<file path="src/rtl/alu_operand_stage.sv">
// Register file plus issue stage ahead of the ALU: reads sources with write-back bypass and registers a/b/ctrl.
// Latency 1 cycle; stall freezes the operand registers and drops the presented request (no buffering).
module alu_operand_stage #(
    parameter int N = 32,
    parameter int A = 5
) (
    input  logic         clk,
    input  logic         rst_n,
    input  logic         issue_valid,
    input  logic [A-1:0] rs1,
    input  logic [A-1:0] rs2,
    input  logic [2:0]   ctrl_in,
    input  logic         use_imm,
    input  logic [N-1:0] imm,
    input  logic         stall,
    input  logic         wb_en,
    input  logic [A-1:0] wb_addr,
    input  logic [N-1:0] wb_data,
    output logic [N-1:0] a,
    output logic [N-1:0] b,
    output logic [2:0]   ctrl,
    output logic         op_valid
);

    localparam int DEPTH = 2 ** A;

    logic [N-1:0] rf_q [DEPTH];
    logic [N-1:0] rd1, rd2;
    logic [N-1:0] a_q, a_d, b_q, b_d;
    logic [2:0]   ctrl_q, ctrl_d;
    logic         vld_q, vld_d;
    logic         wb_act;

    // Register 0 is hardwired to zero, so writes to it are dropped and never bypassed.
    assign wb_act = wb_en && (wb_addr != '0);

    always_ff @(posedge clk or negedge rst_n) begin
        if (!rst_n) begin
            for (int i = 0; i < DEPTH; i++) begin
                rf_q[i] <= '0;
            end
        end else if (wb_act) begin
            rf_q[wb_addr] <= wb_data;
        end
    end

    always_comb begin
        rd1 = rf_q[rs1];
        if (rs1 == '0) begin
            rd1 = '0;
        end else if (wb_act && (wb_addr == rs1)) begin
            rd1 = wb_data;
        end
        rd2 = rf_q[rs2];
        if (rs2 == '0) begin
            rd2 = '0;
        end else if (wb_act && (wb_addr == rs2)) begin
            rd2 = wb_data;
        end
    end

    always_comb begin
        a_d    = a_q;
        b_d    = b_q;
        ctrl_d = ctrl_q;
        vld_d  = vld_q;
        if (!stall) begin
            vld_d = issue_valid;
            if (issue_valid) begin
                a_d    = rd1;
                b_d    = use_imm ? imm : rd2;
                ctrl_d = ctrl_in;
            end
        end
    end

    always_ff @(posedge clk or negedge rst_n) begin
        if (!rst_n) begin
            a_q    <= '0;
            b_q    <= '0;
            ctrl_q <= 3'b000;
            vld_q  <= 1'b0;
        end else begin
            a_q    <= a_d;
            b_q    <= b_d;
            ctrl_q <= ctrl_d;
            vld_q  <= vld_d;
        end
    end

    assign a        = a_q;
    assign b        = b_q;
    assign ctrl     = ctrl_q;
    assign op_valid = vld_q;

endmodule

</file>
<file path="config.mk">
export PLATFORM = ihp-sg13g2
export DESIGN_NAME = alu_operand_stage
export DESIGN_NICKNAME = d
export VERILOG_FILES = /design/src/rtl/alu_operand_stage.sv
export SDC_FILE = /design/constraint.sdc
export NUM_CORES = 2
export LEC_CHECK = 0
export BUFFER_PORTS_ARGS = -buffer_cell sg13g2_buf_2
export CAP_MARGIN = 5
export CORE_ASPECT_RATIO = 1.2
export CORE_UTILIZATION = 53
export DETAILED_ROUTE_END_ITERATION = 12
export PLACE_DENSITY = 0.72
export SYNTH_ARGS = -nofsm -noshare
export SYNTH_HDL_FRONTEND = slang
export SYNTH_SLANG_ARGS = --single-unit
</file>
<file path="constraint.sdc">
create_clock -name clk -period 3.1 [get_ports clk]
set_input_delay 0.62 -clock clk [delete_from_list [all_inputs] [get_ports clk]]
set_output_delay 0.62 -clock clk [all_outputs]
set_load 0.005 [all_outputs]
</file>
Yosys cells after proc, flatten, opt, wreduce, memory -nomap -nowiden
Index checks and enable logic that the tools add are counted.
Operators by class
  magnitude comparators: 4
  equal/unequal tests: 2
  muxes and demuxes: 14
  bitwise gates (word level): 4
  reduce and logical (&&, ||, !) cells: 8
Operator list (count)
  bitwise mux 1024 bit: 1
  binary-select mux 32 bit (select 5 bit): 2
  2-to-1 mux 32 bit: 10
  demux 32 bit (select 5 bit): 1
  >= comparator 6 bit, second input constant: 3
  NOT 5 -> 6 bit: 3
  == test 5 bit: 2
  logical NOT 5 bit: 2
  less-than comparator 6 x 1 -> 1 bit, second input constant: 1
  nonzero test 5 bit: 1
  logical AND 1 bit: 4
  AND reduction 2 bit: 1
  NOT 1 bit: 1
Storage, ports and cells
  register bits after elaboration: 1092
  bits of input ports: 88
  output and inout bits: 68
  logic and storage cells: 68

Logic depth before layout (Yosys ltp)
  word-level depth: 7
  depth in mapped cells: 11
  gate-level depth less buffers: 6

Least setup slack after synthesis
No wires, ideal clock.
  kind: input to register
  start: input rs1[0]
  end: register a_q[11], in the netlist a[11]
  setup time: 0.127 ns
  arrival: 1.731 ns
  data required time: 2.973 ns
  path slack: 1.242 ns
  stages: 8
  path buffers: 4
  cells stage by stage: buf_2 buf_4 buf_4 buf_2 mux4_1 mux4_1 nand2_1 nand3_1
On the way
  longest elaborated chain between the ends: 6
  elaborated cells on any way between the ends: 9
  classes of those cells: 1 x eq/ne; 5 x mux; 1 x bitwise; 2 x reduce/logical
Ends and longest elaborated chain
  start: declaration: RTL line 10  | input logic [A-1:0] rs1,
  NOT 5 -> 6 bit (implied by the code): RTL line 48  | rd1 = rf_q[rs1];
  binary-select mux 32 bit (select 5 bit): RTL line 48
  2-to-1 mux 32 bit (implied by the code) (2 in a row): RTL line 48
  2-to-1 mux 32 bit: RTL line 51  | end else if (wb_act && (wb_addr == rs1)) begin
  2-to-1 mux 32 bit (*): RTL line 49  | if (rs1 == '0) begin
  end signal: assignment: RTL line 79  | a_q <= '0;
  end signal: assignment: RTL line 84  | a_q <= a_d;
  end: declaration: RTL line 29  | logic [N-1:0] a_q, a_d, b_q, b_d;
Mark *: on every way between the ends. The rest lies on a longest branch, timed or not. The select of a mux whose other input is x is not followed.
A chain may end at the register's enable or synchronous reset.

Worst setup path after layout
  start: input wb_addr[3]
  end: register rf_q[591] (netlist name)
On the way
  longest elaborated chain between the ends: 6
  elaborated cells on any way between the ends: 9
  classes of those cells: 2 x order compare; 3 x mux; 1 x bitwise; 3 x reduce/logical
Ends and longest elaborated chain
  start: declaration: RTL line 17  | input logic [A-1:0] wb_addr,
  NOT 5 -> 6 bit (implied by the code): RTL line 43  | rf_q[wb_addr] <= wb_data;
  >= comparator 6 bit (implied by the code) or less-than comparator 6 x 1 -> 1 bit (tied branches): RTL line 43
  logical AND 1 bit (implied by the code): RTL line 43
  2-to-1 mux 32 bit (implied by the code): RTL line 43
  demux 32 bit (select 5 bit): RTL line 43
  bitwise mux 1024 bit: RTL line 43
  end signal: indexed assignment: RTL line 43
  end: declaration: RTL line 27  | logic [N-1:0] rf_q [DEPTH];
Several ways; a longest one is shown, not always the timed one.

==> out/summary.txt <==
status - finished, violations left
failing checks - max-fanout violations
hold crit path type - reg2reg
antenna-violating nets left - 0
Initial Utilization - 53.4%
sequential area share after synthesis - 50.3%
antenna violations before repair - 0
WP data required - 3.39 ns
switching portion of total power - 18.7%
yosys warns - 1
Resize count post-CTS - 0
final period utilization - 80.3%
CTS tree - built
Sw Pwr - 7.83 mW
Worst-Skew Late Latency - 0.41 ns
Final nets - 4761
DRT iter0 DRCs - 3016
total grt overflow - 0
Mapped Avg Cell Area - 25.9 sq um
crit path time final - 2.49 ns
vias per cell - 8.25
P per Cell Area - 362 nW/um^2
first-pass GRT wire length - 362000 microns
post-CTS setup buffers - 0
setup TNS - 0 ns
Synth Instances - 3990
hpwl dp - 192000 microns
wire per inst - 55.2 microns
# port buffers - 155
max-fanout violation count - 1
pins over their slew limit - 0
clock skew - 0.0118 ns
Maximum Capacitance Violations - 0
# DRC - 0
Area contributors post-synth - dfrbpq_1, mux2_1, mux4_1
vias in the first global route - 39600
Mapped Nets - 4078
RSZ-0062 raised after global routing - no
I/O pin count - 156
Via Count - 38600
most numerous cell in the Yosys netlist - mux2_1
Layout area overhead - 11.8%
CP Capture Type - register
Yosys cell types - 34
final WL - 258000 microns
H-Tree Depth - 5
Commonest cells post-synth - mux2_1, dfrbpq_1, mux4_1
Worst-path clk slew - 0.03 ns
Tot GR Track Use - 14.3%
root buf cell - buf_16
arrival time at the worst endpoint - 2.78 ns
Highest Clock Rate - 402 MHz
share of the synthesized area in the top cell type - 50.3%
top_reg_cell synth - dfrbpq_1
largest net degree at the start of global routing - 17
Clock Power Share - 31.5%
CTS Sinks - 1060
Max IR drop VDD - 17.5 mV
area of the multi-input gates - 46500 sq um
FF+latch area - 51900 sq um
Worst Tran Pin Value - 1.10 ns
final setup violation count - 0
Internal Pwr Total - 33.9 mW
post-synthesis register bit count - 1060
sequential share of power - 56.2%
die area - 227000 sq um
ant diodes - 0
Post-CTS Hold Buffers - 0
Min Hold Slack - 0.302 ns
P_leak - 5820 nW
layout cell share with drive strength beyond 1 - 11.7%
CP Launch Type - input pin
die height - 519 microns
# fillers - 8839
post-synthesis cell area - 103000 sq um
Die Span X - 438 microns
Max-slew headroom - 56.1%
CTS Buf Count - 182
row cnt - 127
Max FO, Critical Path - 8
Final Hold Fails - 0
area leader, netlist - dfrbpq_1
combinational share of power - 12.3%
# Taps - 0
Detailed Routing Iterations Pass 1 - 5
Final GP Congestion - 0.543
Clock Tree Buf Depth - 4
Core ar. - 193000 sq um
Setup CP Type - in2reg
-- layout make-up --
type | count | share of cell area [%]
clock inverter | 1 | 0.00943
clock buffer | 187 | 7.35
multi-input combinational | 2389 | 40.3
sequential | 1060 | 45.0
timing repair buffer | 993 | 7.17
inverter | 47 | 0.222
-- worst max-delay path: stages --
cell and delay, ns:
buf_2 0.10, buf_1 0.19, nor2b_1 0.16, nand2_1 0.12
nor2_1 0.79, buf_1 0.54, mux2_1 0.25
-- routing by layer --
| layer | GRT usage (%) | wire, microns | vias up | part of all wire, % |
|---|---|---|---|---|
| Metal4 | 0.728 | 11500 | 20 | 4.4 |
| Metal1 | - | - | 17800 | - |
| Metal2 | 32.1 | 123000 | 19400 | 47 |
| Metal3 | 24.7 | 124000 | 1304 | 48 |
| Metal5 | 0.0300 | 293 | - | 0.11 |
-- state kept, by name, indices dropped and copies added (netlist names) --
register	count
op_valid	1
a	32
b	32
rf_q	992
ctrl	3
-- power by group through the flow --
stage	Sequential, mW	Clock (mW)	Combinational [mW]
final	23.5	13.2	5.14
after global placement	23.5	0	4.97
after global routing	23.6	13.6	5.45
after CTS	23.4	13.1	5.08
after floorplan	22.9	0	3.86
after detailed placement	23.5	0	5.04
-- kinds of logic after synthesis --
kind of cell | after synthesis | share of synthesized area [%]
AND/OR/NAND/NOR | 448 | 3.79
AO/OA/AOI/OAI | 323 | 3.30
flip-flops | 1060 | 50.3
multiplexers | 1608 | 37.8
XOR/XNOR | 10 | 0.141
buffers and inverters | 541 | 4.72
-- layout by cell type, fill, tap and decap left out, drive strengths merged, types with 10 or more instances in the layout --
cell and count:
a21oi 56, a221oi 51, a22oi 107, and2 14, and3 26, buf 1180
dfrbpq 1060, inv 48, mux2 1114, mux4 494, nand2 112, nand2b 70
nand3 59, nand3b 10, nor2 73, nor2b 37, nor3 26, o21ai 106
-- per-stage QoR --
step	total power [mW]	instances	worst slack (ns)	area [sq um]	util (%)
after floorplan	26.8	3990	1.24	103000	-
after global placement	28.5	4489	0.295	107000	55.3
after detailed placement	28.5	4489	0.295	107000	55.3
after CTS	41.6	4677	0.785	115000	59.7
after global routing	42.7	4677	0.666	115000	59.7
final	41.8	4677	0.610	115000	59.7
-- path summary, 6_finish.rpt --
| check | slack [ns] | from | cells after the start | end |
|---|---|---|---|---|
| min in group asynchronous | 0.63 | rst_n | 2 | rf_q[753] |
| hold / removal | 0.30 | rf_q[891] | 2 | rf_q[891] |
| setup / recovery | 0.61 | wb_addr[3] | 7 | rf_q[591] |
| hold reg to reg | 0.30 | rf_q[891] | 2 | rf_q[891] |
| max in group asynchronous | 1.55 | rst_n | 5 | rf_q[337] |
| setup reg to reg | 1.71 | rf_q[301] | 6 | b[13] |
(Power assumes the default switching activity.)
